## config.mk

```make
export PLATFORM = ihp-sg13g2
export DESIGN_NAME = store_buffer_flat
export DESIGN_NICKNAME = d
export VERILOG_FILES = /design/src/rtl/store_buffer_if.sv /design/src/rtl/store_buffer.sv /design/src/flat_wrapper.sv
export SDC_FILE = /design/constraint.sdc
export NUM_CORES = 1
export LEC_CHECK = 0
export ABC_AREA = 0
export BUFFER_PORTS_ARGS = -buffer_cell sg13g2_buf_2
export CELL_PAD_IN_SITES_DETAIL_PLACEMENT = 1
export CELL_PAD_IN_SITES_GLOBAL_PLACEMENT = 2
export CORE_ASPECT_RATIO = 1.1
export CORE_MARGIN = 24
export CORE_UTILIZATION = 36
export CTS_BUF_LIST = sg13g2_buf_4 sg13g2_buf_8
export CTS_CLUSTER_SIZE = 5
export DETAILED_ROUTE_END_ITERATION = 12
export MAX_ROUTING_LAYER = Metal4
export PLACE_DENSITY_LB_ADDON = 0.1
export RECOVER_POWER = 100
export SYNTH_ARGS = -nofsm -noshare
export SYNTH_HDL_FRONTEND = slang
export SYNTH_SLANG_ARGS = --single-unit
```

## constraint.sdc

```tcl
create_clock -name clk -period 2.1 [get_ports clk]
set_input_delay 0.105 -clock clk [delete_from_list [all_inputs] [get_ports clk]]
set_output_delay 0.105 -clock clk [all_outputs]
set_load 0.05 [all_outputs]
```

## src/rtl/store_buffer_if.sv

```systemverilog
// Bus bundle between the MEM stage / data memory and the store buffer.
// master = pipeline plus memory environment, slave = the buffer itself.
interface store_buffer_if #(
    parameter int unsigned AW = 8,
    parameter int unsigned DW = 16
);
    logic          st_valid;
    logic [AW-1:0] st_addr;
    logic [DW-1:0] st_data;
    logic          st_ready;
    logic          ld_valid;
    logic [AW-1:0] ld_addr;
    logic [DW-1:0] ld_rdata;
    logic          fence_req;
    logic          fence_done;
    logic          mem_dwe;
    logic [AW-1:0] mem_addr;
    logic [DW-1:0] mem_wdata;
    logic [DW-1:0] mem_rdata;

    modport master (
        output st_valid, st_addr, st_data, ld_valid, ld_addr, fence_req, mem_rdata,
        input  st_ready, ld_rdata, fence_done, mem_dwe, mem_addr, mem_wdata
    );

    modport slave (
        input  st_valid, st_addr, st_data, ld_valid, ld_addr, fence_req, mem_rdata,
        output st_ready, ld_rdata, fence_done, mem_dwe, mem_addr, mem_wdata
    );
endinterface

```

## src/rtl/store_buffer.sv

```systemverilog
// Posted-write store buffer: queues stores, drains when the memory port is free, forwards to loads.
// Define STORE_BUF_COALESCE_EN to merge a store into a pending entry with the same address.
module store_buffer #(
    parameter int unsigned DEPTH = 4,
    parameter int unsigned AW    = 8,
    parameter int unsigned DW    = 16
) (
    input logic           clk,
    input logic           rst,
    store_buffer_if.slave bus
);
    localparam int unsigned PW       = $clog2(DEPTH);
    localparam logic [PW:0] FULL_CNT = (PW + 1)'(DEPTH);

    logic [AW-1:0]    ent_addr [DEPTH];
    logic [DW-1:0]    ent_data [DEPTH];
    logic [DEPTH-1:0] ent_valid;
    logic [PW-1:0]    head;
    logic [PW-1:0]    tail;
    logic [PW:0]      count;

    logic             full;
    logic             drain;
    logic             push;
    logic             coal_hit;
    logic [DEPTH-1:0] coal_match;
    logic [PW-1:0]    scan_idx;
    logic [DW-1:0]    fwd_data;
    logic             fwd_hit;

    assign full  = (count == FULL_CNT);
    assign drain = !bus.ld_valid && (count != '0);

`ifdef STORE_BUF_COALESCE_EN
    // The head entry leaving this cycle cannot absorb a store; it must allocate instead.
    always_comb begin
        coal_match = '0;
        for (int i = 0; i < int'(DEPTH); i++) begin
            coal_match[i] = ent_valid[i] && (ent_addr[i] == bus.st_addr) &&
                            !(drain && (head == PW'(i)));
        end
    end
`else
    assign coal_match = '0;
`endif

    assign coal_hit     = |coal_match;
    assign bus.st_ready = !full || coal_hit;
    assign push         = bus.st_valid && bus.st_ready && !coal_hit;

    // Scan oldest to youngest so the last match wins.
    always_comb begin
        fwd_hit  = 1'b0;
        fwd_data = '0;
        scan_idx = head;
        for (int k = 0; k < int'(DEPTH); k++) begin
            scan_idx = head + PW'(k);
            if (ent_valid[scan_idx] && (ent_addr[scan_idx] == bus.ld_addr)) begin
                fwd_hit  = 1'b1;
                fwd_data = ent_data[scan_idx];
            end
        end
    end

    assign bus.ld_rdata   = fwd_hit ? fwd_data : bus.mem_rdata;
    assign bus.fence_done = (count == '0);

    always_comb begin
        bus.mem_dwe   = 1'b0;
        bus.mem_addr  = '0;
        bus.mem_wdata = '0;
        if (bus.ld_valid) begin
            bus.mem_addr = bus.ld_addr;
        end else if (drain) begin
            bus.mem_dwe   = 1'b1;
            bus.mem_addr  = ent_addr[head];
            bus.mem_wdata = ent_data[head];
        end
    end

    always_ff @(posedge clk or negedge rst) begin
        if (!rst) begin
            head      <= '0;
            tail      <= '0;
            count     <= '0;
            ent_valid <= '0;
        end else begin
            if (drain) begin
                head            <= head + PW'(1);
                ent_valid[head] <= 1'b0;
            end
            if (push) begin
                tail            <= tail + PW'(1);
                ent_valid[tail] <= 1'b1;
            end
            if (push && !drain) begin
                count <= count + (PW + 1)'(1);
            end else if (!push && drain) begin
                count <= count - (PW + 1)'(1);
            end
        end
    end

    always_ff @(posedge clk) begin
        if (push) begin
            ent_addr[tail] <= bus.st_addr;
            ent_data[tail] <= bus.st_data;
        end
        for (int i = 0; i < int'(DEPTH); i++) begin
            if (bus.st_valid && coal_match[i]) begin
                ent_data[i] <= bus.st_data;
            end
        end
    end
endmodule
```

## src/flat_wrapper.sv

```systemverilog
// flat-port wrapper written by rule: the top's interface ports become plain ports
module store_buffer_flat 
#(
    parameter int unsigned DEPTH = 4,
    parameter int unsigned AW    = 8,
    parameter int unsigned DW    = 16
)
  (clk, rst, bus_st_valid, bus_st_addr, bus_st_data, bus_ld_valid, bus_ld_addr, bus_fence_req, bus_mem_rdata, bus_st_ready, bus_ld_rdata, bus_fence_done, bus_mem_dwe, bus_mem_addr, bus_mem_wdata);
  store_buffer_if #(.AW(AW), .DW(DW)) bus_i ();
  input logic clk;
  input logic rst;
  input wire logic [$bits(bus_i.st_valid)-1:0] bus_st_valid;
  input wire logic [$bits(bus_i.st_addr)-1:0] bus_st_addr;
  input wire logic [$bits(bus_i.st_data)-1:0] bus_st_data;
  input wire logic [$bits(bus_i.ld_valid)-1:0] bus_ld_valid;
  input wire logic [$bits(bus_i.ld_addr)-1:0] bus_ld_addr;
  input wire logic [$bits(bus_i.fence_req)-1:0] bus_fence_req;
  input wire logic [$bits(bus_i.mem_rdata)-1:0] bus_mem_rdata;
  output wire logic [$bits(bus_i.st_ready)-1:0] bus_st_ready;
  output wire logic [$bits(bus_i.ld_rdata)-1:0] bus_ld_rdata;
  output wire logic [$bits(bus_i.fence_done)-1:0] bus_fence_done;
  output wire logic [$bits(bus_i.mem_dwe)-1:0] bus_mem_dwe;
  output wire logic [$bits(bus_i.mem_addr)-1:0] bus_mem_addr;
  output wire logic [$bits(bus_i.mem_wdata)-1:0] bus_mem_wdata;
  assign bus_i.st_valid = bus_st_valid;
  assign bus_i.st_addr = bus_st_addr;
  assign bus_i.st_data = bus_st_data;
  assign bus_i.ld_valid = bus_ld_valid;
  assign bus_i.ld_addr = bus_ld_addr;
  assign bus_i.fence_req = bus_fence_req;
  assign bus_i.mem_rdata = bus_mem_rdata;
  assign bus_st_ready = bus_i.st_ready;
  assign bus_ld_rdata = bus_i.ld_rdata;
  assign bus_fence_done = bus_i.fence_done;
  assign bus_mem_dwe = bus_i.mem_dwe;
  assign bus_mem_addr = bus_i.mem_addr;
  assign bus_mem_wdata = bus_i.mem_wdata;
  store_buffer #(.DEPTH(DEPTH), .AW(AW), .DW(DW)) u_core (.clk(clk), .rst(rst), .bus(bus_i));
endmodule
```

* Yosys cells after proc, flatten, opt, wreduce, memory -nomap -nowiden
Memories as Yosys holds them, arrays and structs flattened.
Index checks and enable logic that the tools add are counted.
** Word-level totals
- Flip-flop bits (word level) :: 11
- Bits in writable memories :: 96
- Memories kept :: 2
- Logic and storage cells :: 77
** Memory list
- u_core.ent_data :: words 4, width 16, rd ports 4, clocked after memory_dff 0, write ports 1, line store_buffer.sv:16 : logic [DW-1:0] ent_data [DEPTH];
- u_core.ent_addr :: words 4, width 8, rd ports 4, clocked after memory_dff 0, write ports 1, line store_buffer.sv:15 : logic [AW-1:0] ent_addr [DEPTH];
** Operators by class
- Add/sub/neg operators :: 6
- Bitwise operators :: 3
- Mux-type cells :: 33
- Eq/ne operators :: 5
- Magnitude comparators :: 7
- Reduce and logical (&&, ||, !) cells :: 17
** Operator list (count)
- 16-bit 2-to-1 mux :: 7
- 8-bit equality test :: 4
- 8-bit 2-to-1 mux :: 2
- 2-bit by 3-bit < comparator with 1-bit output (second input constant) :: 5
- 1-bit 2-to-1 mux :: 14
- 1-bit logical AND :: 10
- 1-bit binary-select mux with 2-bit select :: 4
- 4-bit 2-to-1 mux :: 2
- 3-bit 2-to-1 mux :: 2
- 2-bit by 1-bit adder with 2-bit output (second input constant) :: 2
- 2-bit adder (second input constant) :: 2
- 4-bit AND :: 1
- 1-bit demux with 2-bit select :: 2
- 2-bit by 1-bit greater-or-equal comparator with 1-bit output (second input constant) :: 2
- 1-bit logical NOT :: 4
- 4-bit inverter :: 1
- 4-bit bitwise OR :: 1
- 3-bit by 1-bit adder with 3-bit output (second input constant) :: 1
- 3-bit equality test (second input constant) :: 1
- 3-bit logical NOT :: 1
- 3-bit nonzero test :: 1
- 3-bit by 1-bit subtractor with 3-bit output (second input constant) :: 1
- 2-bit nonzero test :: 1

* Longest topological paths before layout
Gate-level depths: netlist of run 1.
- Word-level depth :: 9
- Mapped depth :: 13

* Least setup slack after synthesis of run 1
No wires, ideal clock.
- Kind :: flip-flop to output port
- Start :: reg u_core.head[1]
- End :: out bus_ld_rdata[13]
- Path buffers :: 4
- Stages on the path, launching flop included :: 13
- Arrival :: 1.831 ns
- Slack :: 0.164 ns
- Path through :: dfrbpq_1 -> buf_16 -> buf_8 -> mux4_1 -> xor2_1 -> nor3_1 -> o21ai_1 -> a221oi_1 -> nor2b_1 -> buf_2 -> buf_8 -> a221oi_1 -> o21ai_1
** Between the ends
- Cells in the longest elaborated chain, start to end :: 8
** RTL lines
- start: declaration :: line store_buffer.sv:18 : logic [PW-1:0] head;
- start signal: assignment :: line store_buffer.sv:89 : head <= head + PW'(1);
- 2-bit by 1-bit adder with 2-bit output, or another cell as far along :: line store_buffer.sv:57 : scan_idx = head + PW'(k);
- memory read 4 x 8 bit, or another cell as far along
- 8-bit equality test, or another cell as far along :: line store_buffer.sv:58 : if (ent_valid[scan_idx] && (ent_addr[scan_idx] == bus.ld_addr)) begin
- 1-bit logical AND, or another cell as far along :: line store_buffer.sv:58
- 16-bit 2-to-1 mux / 1-bit 2-to-1 mux (equally long branches) (3 in series) :: line store_buffer.sv:58
- 16-bit 2-to-1 mux * :: line store_buffer.sv:65 : assign bus.ld_rdata = fwd_hit ? fwd_data : bus.mem_rdata;
- end: declaration :: line flat_wrapper.sv:20 : output wire logic [$bits(bus_i.ld_rdata)-1:0] bus_ld_rdata;
Every way passes the cells marked *; elsewhere a longest branch is shown, timed or not. The select of a mux whose other input is x is not followed.

* Worst setup path in the final report of run 1
- Start :: reg u_core.head[1]
- End :: out bus_ld_rdata[1]
Same word-level chain as after synthesis.

==> results of run 1 <==
[repair_timing]
action / CTS / global route
cloned: 0 / 0
gates resized for setup: 36 / 10
setup endpoints to repair: 16 / 16
pin swaps: 19 / 22
setup buffers: 15 / 10
[stage by stage]
step           area [um2]  hold slack [ns]  setup TNS [ns]
2_1_floorplan       14300            0.202               0
3_3_place_gp        15400            0.299          -0.845
3_5_place_dp        15400            0.304           -1.20
4_1_cts             16200           0.0422           -2.16
5_1_grt             16300           0.0542           -4.38
6_report            16300           0.0825           -1.81
[power by group through the flow]
| stage | logic [mW] | registers, mW | clock network, mW |
|---|---|---|---|
| final | 6.55 | 4.78 | 1.09 |
| after global placement | 6.24 | 4.75 | 0 |
| after floorplan | 5.06 | 4.55 | 0 |
| after global routing | 7.12 | 4.89 | 1.20 |
| after detailed placement | 6.36 | 4.82 | 0 |
| after CTS | 6.56 | 4.79 | 1.13 |
[placed cells by master (no fill, tap or decap)]
cell type / instances
a21o_1: 16
a21oi_1: 21
a221oi_1: 19
a22oi_1: 25
and2_1: 36
and4_1: 1
and4_2: 2
buf_1: 108
buf_16: 1
buf_2: 78
buf_4: 24
buf_8: 31
dfrbpq_1: 105
dfrbpq_2: 2
inv_1: 19
inv_2: 1
mux2_1: 222
mux4_1: 9
nand2_1: 48
nand2b_1: 4
nand3_1: 11
nand3b_1: 3
nand4_1: 6
nor2_1: 4
nor2b_1: 1
nor2b_2: 1
nor3_1: 3
nor3_2: 5
nor4_2: 1
o21ai_1: 60
or2_1: 2
or3_1: 1
tiehi: 96
xnor2_1: 37
xor2_1: 4
[worst min-delay path by stage]
stage	cells after the start	slack, ns	end
finish	2	0.08	u_core.ent_addr[3][4]
global route	2	0.05	u_core.ent_data[0][12]
CTS	1	0.04	u_core.count[2]
detailed placement	1	0.30	u_core.count[2]
global placement	1	0.30	u_core.count[2]
floorplan	0	0.20	u_core.count[0]
[cell usage after synthesis (all sizes together), types with 6 or more instances]
library cell,instances
a21o,16
nand2,48
inv,15
buf,66
mux2,222
nand3,11
xnor2,37
nor3,8
nand4,6
mux4,9
o21ai,60
a21oi,21
dfrbpq,107
and2,36
a22oi,25
a221oi,19
[cell type report]
cell class                      instances  share of cell area [%]
Sequential cell                       107                    32.2
Clock buffer                           17                    2.46
Timing Repair Buffer                  225                    13.6
Inverter                               15                   0.512
Multi-Input combinational cell        542                    46.8
Clock inverter                          5                   0.167
Tie cell                               96                    4.28
[worst max-delay path, stage by stage, from the launching register on]
cell	delay (ns)
dfrbpq_2	0.23
buf_2	0.10
mux2_1	0.19
xnor2_1	0.10
buf_1	0.10
nand3b_1	0.11
a221oi_1	0.18
and4_2	0.23
buf_2	0.10
buf_4	0.11
buf_8	0.08
a221oi_1	0.07
o21ai_1	0.14
buf_4	0.17
[logic make-up (layout without fill, tap and decap cells)]
| group | after synthesis | in the layout |
|---|---|---|
| DFF | 107 | 107 |
| xor gates and xnor gates | 41 | 41 |
| muxes | 231 | 231 |
| AOI/OAI and AO/OA | 141 | 141 |
| buffers and inverters | 81 | 262 |
| other | 1 | 96 |
| and+or+nand+nor | 129 | 129 |
[state kept, by name, summed over array words and instances (netlist names)]
name / cells
u_core.tail: 2
u_core.ent_data: 64
u_core.ent_addr: 32
u_core.count: 3
u_core.head: 2
u_core.ent_valid: 4
[per-layer routing]
metal | up-vias | GRT usage [%] | wire length, um
Metal5 | - | - | 0
Metal3 | 80 | 10.9 | 13500
Metal2 | 2859 | 18.4 | 18200
Metal4 | 0 | 0 | 389
Metal1 | 3198 | - | -
==> reports/qor.yml, run 1 <==
cts:
  clkTransAtPathRegs_ns: 0.03
  tritoncts: "done"
  cts_buffers: 17
  cts_buffer_depth: 2
  worstSkewPairLatency_ns: 0.23
  cts.sinks: 107
  postCtsHoldBufs: 0
  htree_levels: 4
  cts_root_buf: "buf_8"
cells_and_area:
  drive_above_1_share_pct: 14.5
  fillers: 2561
  final_core_util_pct: 43.9
  diodes: 0
  area_delta_synth_final_pct: 19.4
  multi_input_area_um2: 7630
  final_net_count: 1057
  seq_area_um2: 5250
  final_cell_count_no_fill: 1007
sta:
  rsz0062_at_grt: "yes"
  finClkSkew_ns: 0.00309
  setup_viol: 16
  fmax_mhz: 443
  worst_slew_pin_slew_ns: 0.491
  post-route-period-util_pct: 107
  period_needed_ns: 2.26
  fin_ws_ns: -0.155
  drv_fanout: 1
  relSlewSlack_pct: 80.4
  maxSlewViolCount: 0
  hold_viol_final: 0
floorplan:
  core.rowCount: 53
  coreArea_um2: 37100
  die_width_um: 234
  die_y_um: 252
  nWellTaps: 0
  fp.dieArea_um2: 58900
  start_util_pct: 36.8
  pin_count: 96
grt:
  grt_usage_pct: 9.86
  grt_pass1_vias: 6591
  grt_pass1_wl_mm: 48.5
  antenna_found_initial: 0
  grt_max_degree: 17
  grt_overflow: 0
setup_path:
  startpoint: "u_core.head[1]"
  arrival_ns: 2.15
  critPathMaxFanout: 6
  r2r_slack_ns: 0.43
  cp-endpoint: "bus_ld_rdata[1]"
  reg2reg_depth: 6
  critical_path.endpoint_type: "primary output"
  reg2reg_from: "u_core.count[0]"
  cp.required_ns: 2.00
  cp-start-kind: "flip-flop"
  rr_endpoint: "u_core.ent_data[2][3]"
  path_class: "flip-flop to primary output"
power:
  seqPwrFrac_pct: 38.5
  power_mw: 12.4
  comb_power_share_pct: 52.7
  p_switching_mw: 4.30
  powerDensity_nw_per_um2: 762
  leakage_nw: 1310
  power_frac_clock_pct: 8.8
  vdd_drop_max_uv: 10300
  p_sw_share_pct: 34.7
  internal_power_mw: 8.11
routing:
  drc: 0
  ant_nets: 0
  via_count: 6137
  drtIter0Drc: 330
  dr.pass1.iters: 5
  avgRoutedWirePerCell_um: 31.9
  wl_mm: 32.1
  post_drt_via_cell_ratio: 6.09
placed_design:
  dpl_worst_slack_ns: -0.105
  gp_congestion: 0.678
  hpwl_mm: 26.0
  post-place-cells: 961
  port_buffers: 94
yosys:
  synthTopCellsByArea: "dfrbpq_1, mux2_1, o21ai_1"
  synth-xor-area-share_pct: 4.36
  ys_seq_elements: 107
  post_synth.cell_area_avg_um2: 18.7
  synth-simple-area-share_pct: 8.40
  mappedNetlistArea_um2: 13700
  synth_top_area_share_pct: 38.4
  ys.flop_type: "dfrbpq_1"
  muxShareOfSynthArea_pct: 32.0
  synth_compound_area_share_pct: 10.9
  ys_seq_area_share_pct: 38.4
  ys_types: 33
  netlist_instances: 731
  synth_comb_area_leader: "multiplexers"
  yosys.area.top_type: "dfrbpq_1"
  ys.warnings.count: 1
min_path:
  min_from: "bus_st_addr[4]"
  min_path_type: "input port to flip-flop"
status:
  violations: "max-fanout violations, negative setup slack"
  status: "finished, violations left"
flow_run:
  cap_violations: 0
(Power assumes the default switching activity.)
==> run 2, diff against run 1 <==
--- a/config.mk
+++ b/config.mk
@@ -11,13 +11,14 @@
 export CELL_PAD_IN_SITES_GLOBAL_PLACEMENT = 2
 export CORE_ASPECT_RATIO = 1.1
 export CORE_MARGIN = 24
-export CORE_UTILIZATION = 36
+export CORE_UTILIZATION = 30
 export CTS_BUF_LIST = sg13g2_buf_4 sg13g2_buf_8
 export CTS_CLUSTER_SIZE = 5
 export DETAILED_ROUTE_END_ITERATION = 12
 export MAX_ROUTING_LAYER = Metal4
 export PLACE_DENSITY_LB_ADDON = 0.1
 export RECOVER_POWER = 100
+export SKIP_LAST_GASP = 1
 export SYNTH_ARGS = -nofsm -noshare
 export SYNTH_HDL_FRONTEND = slang
 export SYNTH_SLANG_ARGS = --single-unit
==> run 2 against run 1 <==
The run still ends with max-fanout violations, negative setup slack unresolved. Combinational power up 4.9%. Critical path depth unchanged. Non-clock buffer count up 35. Routed wire length up 6.2%. Critical path type unchanged. Utilization down 6.5 points. Global-route usage down 0.73 points. Sequential share of layout area down 0.68 points.
==> reports/qor.yml, run 2 (same netlist as run 1, synthesis figures left out) <==
status:
  status: "finished, violations left"
  violations: "max-fanout violations, negative setup slack"
floorplan:
  die_width_um: 251
  start_util_pct: 30.7
  core.rowCount: 58
  coreArea_um2: 44500
  fp.dieArea_um2: 68300
  nWellTaps: 0
  pin_count: 96
  die_y_um: 272
power:
  leakage_nw: 1760
  powerDensity_nw_per_um2: 767
  vdd_drop_max_uv: 5420
grt:
  use_metal4_pct: 0.128
  antenna_found_initial: 0
  grt_usage_pct: 9.12
  grt_pass1_wl_mm: 51.0
  grt_pass1_vias: 6916
  grt_max_degree: 17
  grt-busiest-layer: "Metal2"
  grt_overflow: 0
  metal2_usage_pct: 16.5
  metal3_usage_pct: 10.4
routing:
  dr.pass1.iters: 4
  ant_nets: 0
  via_count: 6274
  post_drt_via_cell_ratio: 6.02
  wl_mm: 34.0
  avgRoutedWirePerCell_um: 32.7
  drc: 0
  drtIter0Drc: 286
sta:
  setup_tns_ns: -1.57
  maxSlewViolCount: 0
  setup_viol: 16
  drv_fanout: 1
  rsz0062_at_grt: "yes"
  finClkSkew_ns: 0.00471
  fin_ws_ns: -0.131
  relSlewSlack_pct: 81.4
  hold_viol_final: 0
  period_needed_ns: 2.23
  fmax_mhz: 448
  post-route-period-util_pct: 106
  worst_slew_pin_slew_ns: 0.467
setup_path:
  startpoint: "u_core.head[1]"
  cpPeakStageDelay_ns: 0.20
  reg2reg_from: "u_core.count[2]"
  critPathMaxFanout: 8
  critical_path.endpoint_type: "primary output"
  reg2reg_depth: 7
  crit_path_cell_trace: "buf_8 -> mux2_1 -> xnor2_1 -> and4_1 -> o21ai_1 -> a221oi_1 -> buf_2 -> nor2b_2 -> buf_8 -> buf_1 -> a221oi_1 -> o21ai_1 -> buf_4"
  cp.required_ns: 2.00
  cp-start-kind: "flip-flop"
  arrival_ns: 2.13
  path_class: "flip-flop to primary output"
  r2r_slack_ns: 0.52
  rr_endpoint: "u_core.ent_data[3][10]"
  cp_slowest_cell: "dfrbpq_2"
cts:
  cts_root_buf: "buf_8"
  cts_buffers: 17
  postCtsHoldBufs: 0
  worstSkewPairLatency_ns: 0.24
  clkTransAtPathRegs_ns: 0.03
  htree_levels: 4
  cts.sinks: 107
  tritoncts: "done"
  cts_buffer_depth: 2
cells_and_area:
  top_regs: "u_core.ent_data: 64 flops, u_core.ent_addr: 32 flops, u_core.ent_valid: 4 flops"
  fillers: 3100
  final_cell_mix: "mux2_1, buf_1, dfrbpq_1, tiehi, buf_2"
  final_cell_area_um2: 16600
  regMostFlops: "u_core.ent_data"
  area_delta_synth_final_pct: 21.9
  final_cell_count_no_fill: 1042
  diodes: 0
  final_net_count: 1092
  largest_register_ffs: 64
  final_common_cell: "mux2_1"
  drive_above_1_share_pct: 15.5
  final_core_util_pct: 37.4
min_path:
  holdPathStages: 2
  min_path_type: "input port to flip-flop"
  min_from: "bus_st_data[11]"
  holdPathEnd: "u_core.ent_data[1][11]"
placed_design:
  post-place-cells: 995
  hpwl_mm: 27.7
  dpl_worst_slack_ns: -0.0882
  place_area_um2: 15700
  port_buffers: 94
  gp_congestion: 0.650
flow_run:
  cap_violations: 0
[run 2: changes by cell type in the layout (fill, tap and decap cells not counted)]
cell,delta
buf_1,+22
buf_2,+8
buf_4,+1
buf_8,+4
mux2_1,-2
mux2_2,+2
nor3_1,-1
nor3_2,+1
[run 2: power breakdown]
group / switching, mW / internal [mW] / total, mW
combinational: 3.33 / 3.54 / 6.87
sequential: 0.588 / 4.18 / 4.77
clock: 0.525 / 0.598 / 1.12
[run 2: area by class of cell]
| class | instances | area (um2) | share of cell area, % |
|---|---|---|---|
| flip-flops and latches | 107 | 5250 | 31.5 |
| tie cells | 96 | 697 | 4.19 |
| clock buffers | 17 | 401 | 2.41 |
| clock inverters | 5 | 27.2 | 0.163 |
| repair buffers | 260 | 2560 | 15.4 |
| inverters | 15 | 83.5 | 0.501 |
| multi-input cells | 542 | 7640 | 45.9 |
[run 2: metal layers]
metal / wire [um] / vias to the layer above
Metal1: - / 3264
Metal2: 18900 / 2939
Metal3: 14800 / 71
Metal4: 355 / 0
Metal5: 0 / -
[run 2: per-stage QoR]
step | hold slack, ns | total power [mW]
after floorplan | 0.202 | 9.61
after global placement | 0.298 | 11.3
after detailed placement | 0.304 | 11.5
after CTS | 0.0368 | 12.7
after global routing | 0.0536 | 13.6
final | 0.0838 | 12.8
[run 2: how the worst max path moves through the flow]
stage / endpoint / cells after the start
floorplan: bus_ld_rdata[13] / 12
global route: bus_ld_rdata[15] / 13
detailed placement: bus_ld_rdata[2] / 12
finish: bus_ld_rdata[15] / 13
CTS: bus_ld_rdata[2] / 11
global placement: bus_ld_rdata[1] / 13
[run 2: timing repair]
action | CTS | global route
gates resized for setup | 47 | 31
pin swaps | 29 | 27
setup buffers | 8 | 22
setup endpoints to repair | 26 | 24
[run 2: critical path, delay by kind of cell, from the launching register on]
family	cells	cell delay (ns)
compound gates	4	0.44
flops	1	0.20
simple gates	2	0.35
buf+inv	5	0.57
xor+xnor	1	0.15
mux	1	0.18
==> run 3, diff against run 2 <==
--- a/config.mk
+++ b/config.mk
@@ -9,7 +9,7 @@
 export BUFFER_PORTS_ARGS = -buffer_cell sg13g2_buf_2
 export CELL_PAD_IN_SITES_DETAIL_PLACEMENT = 1
 export CELL_PAD_IN_SITES_GLOBAL_PLACEMENT = 2
-export CORE_ASPECT_RATIO = 1.1
+export CORE_ASPECT_RATIO = 0.7
 export CORE_MARGIN = 24
 export CORE_UTILIZATION = 30
 export CTS_BUF_LIST = sg13g2_buf_4 sg13g2_buf_8
==> run 3 against run 2 <==
The flow still finishes with violations (max-fanout violations, negative setup slack). Sequential share of layout area up 0.22 points. Clock skew about the same. Cell count fell by 2.6%. Via count down 3.5%. Non-clock buffer count down 27. Cell area decreased by 0.70%. Total power is 1.4% lower. Die area up 0.44%. First-iteration DRC count decreased by 17%. Utilization decreased by 0.097 points. Critical path type unchanged. Highest routed layer unchanged.
==> reports/qor.yml, run 3 (same netlist as run 1, synthesis figures left out) <==
sta:
  setup_viol: 16
  hold_viol_final: 0
  drv_fanout: 1
  relSlewSlack_pct: 78.7
  fin_ws_ns: -0.230
  finClkSkew_ns: 0.00516
  worst_slew_pin_slew_ns: 0.535
  post-route-period-util_pct: 111
  period_needed_ns: 2.33
  fmax_mhz: 429
  maxSlewViolCount: 0
  rsz0062_at_grt: "yes"
cells_and_area:
  diodes: 0
  drive_above_1_share_pct: 15.2
  final_common_cell: "mux2_1"
  regMostFlops: "u_core.ent_data"
  final_net_count: 1065
  final_cell_count_no_fill: 1015
  top_regs: "u_core.ent_data: 64 flops, u_core.ent_addr: 32 flops, u_core.ent_valid: 4 flops"
  largest_register_ffs: 64
  final_cell_mix: "mux2_1, buf_1, dfrbpq_1, tiehi, buf_2"
  final_cell_area_um2: 16500
  area_delta_synth_final_pct: 21.1
setup_path:
  rr_endpoint: "u_core.ent_data[1][10]"
  arrival_ns: 2.23
  cpPeakStageDelay_ns: 0.24
  crit_path_cell_trace: "buf_8 -> mux4_1 -> xor2_1 -> nor3_1 -> o21ai_1 -> a221oi_1 -> buf_2 -> nor2b_2 -> buf_8 -> a221oi_1 -> o21ai_1 -> buf_4"
  cp.required_ns: 2.00
  critical_path.endpoint_type: "primary output"
  cp-start-kind: "flip-flop"
  cp_slowest_cell: "dfrbpq_2"
  reg2reg_depth: 6
  path_class: "flip-flop to primary output"
  critPathMaxFanout: 8
  reg2reg_from: "u_core.count[0]"
  r2r_slack_ns: 0.52
min_path:
  min_path_type: "input port to flip-flop"
  holdPathEnd: "u_core.ent_data[2][4]"
  min_from: "bus_st_data[4]"
  holdPathStages: 2
routing:
  drc: 0
  avgRoutedWirePerCell_um: 33.4
  dr.pass1.iters: 4
  drtIter0Drc: 236
  dr_wl_metal4_um: 198
  ant_nets: 0
  via_count: 6054
  wl_metal3_mm: 16.2
  post_drt_via_cell_ratio: 5.96
  wl_mm: 33.9
  wl_metal2_mm: 17.5
power:
  leakage_nw: 1760
  powerDensity_nw_per_um2: 761
  internal_power_mw: 8.19
  power_frac_clock_pct: 9.0
  seqPwrFrac_pct: 38.0
  p_sw_share_pct: 34.9
  vdd_drop_max_uv: 10100
  comb_power_share_pct: 52.9
  p_switching_mw: 4.39
cts:
  worstSkewPairLatency_ns: 0.25
  clkTransAtPathRegs_ns: 0.04
  postCtsHoldBufs: 0
  cts.sinks: 107
  cts_root_buf: "buf_8"
  cts_buffers: 17
  htree_levels: 4
  tritoncts: "done"
  cts_buffer_depth: 2
floorplan:
  die_width_um: 303
  nWellTaps: 0
  core.rowCount: 46
  fp.dieArea_um2: 68600
  die_y_um: 226
  coreArea_um2: 44300
  pin_count: 96
  start_util_pct: 30.8
placed_design:
  gp_congestion: 0.647
  place_area_um2: 15600
  port_buffers: 94
  post-place-cells: 965
  hpwl_mm: 27.5
status:
  violations: "max-fanout violations, negative setup slack"
  status: "finished, violations left"
grt:
  antenna_found_initial: 0
  grt_pass1_wl_mm: 50.9
  grt_pass1_vias: 6811
  grt_overflow: 0
  grt_max_degree: 17
  grt_usage_pct: 9.03
flow_run:
  cap_violations: 0
-- run 3: cell count changes in the layout (fill, tap and decap cells not counted), sizes merged --
cell  before  now
buf      277  250
-- run 3: per-layer routing --
metal	vias up	global-route usage (%)	part of all wire [%]
Metal2	2806	15.0	52
Metal3	37	11.4	48
Metal1	3211	-	-
Metal5	-	-	0
Metal4	0	0	0.58
-- run 3: per-stage QoR --
| stage | utilization [%] | hold slack [ns] | power (mW) | worst slack [ns] | setup TNS, ns |
|---|---|---|---|---|---|
| finish | 37.3 | 0.0713 | 12.6 | -0.230 | -2.97 |
| CTS | 37.0 | 0.0244 | 12.7 | -0.274 | -3.43 |
| floorplan | - | 0.202 | 9.61 | 0.164 | 0 |
| global placement | 35.1 | 0.300 | 11.1 | -0.131 | -1.19 |
| global route | 37.3 | 0.0340 | 13.4 | -0.387 | -5.52 |
| detailed placement | 35.1 | 0.307 | 11.3 | -0.184 | -1.51 |
-- run 3: critical path, delay by kind of cell (launching register included) --
kind,cells,cell delay (ns)
DFF,1,0.24
buffers and inverters,4,0.57
muxes,1,0.24
AOI/OAI and AO/OA,4,0.53
xor gates and xnor gates,1,0.14
and+or+nand+nor,2,0.26
-- run 3: power by group through the flow --
stage          Combinational [mW]  Sequential (mW)  Clock [mW]
2_1_floorplan                5.06             4.55           0
3_3_place_gp                 6.36             4.77           0
3_5_place_dp                 6.49             4.83           0
4_1_cts                      6.69             4.80        1.19
5_1_grt                      7.27             4.91        1.27
6_report                     6.66             4.78        1.14
-- run 3: area by class of cell --
cell class                      instances  area [um2]
Clock buffer                           17         401
Clock inverter                          5        27.2
Fill cell                            3046       27800
Inverter                               15        83.5
Multi-Input combinational cell        542        7620
Sequential cell                       107        5250
Tie cell                               96         697
Timing Repair Buffer                  233        2460
-- run 3: worst max path at each step --
stage                               from          endpoint  slack (ns)  depth (start not counted)
after floorplan           u_core.head[1]  bus_ld_rdata[13]        0.16                         12
after global routing      u_core.head[1]   bus_ld_rdata[0]       -0.39                         12
final                     u_core.head[1]   bus_ld_rdata[0]       -0.23                         12
after detailed placement  u_core.head[1]   bus_ld_rdata[0]       -0.18                         12
after CTS                 u_core.head[1]   bus_ld_rdata[0]       -0.27                         11
after global placement    u_core.head[1]   bus_ld_rdata[0]       -0.13                         12
-- run 3: what timing repair did --
action	4_1_cts	5_1_grt
setup buffers	23	12
resized for setup	42	18
pin swaps	39	28
endpoints found under the setup margin	20	20
hold endpoints to repair	0	0
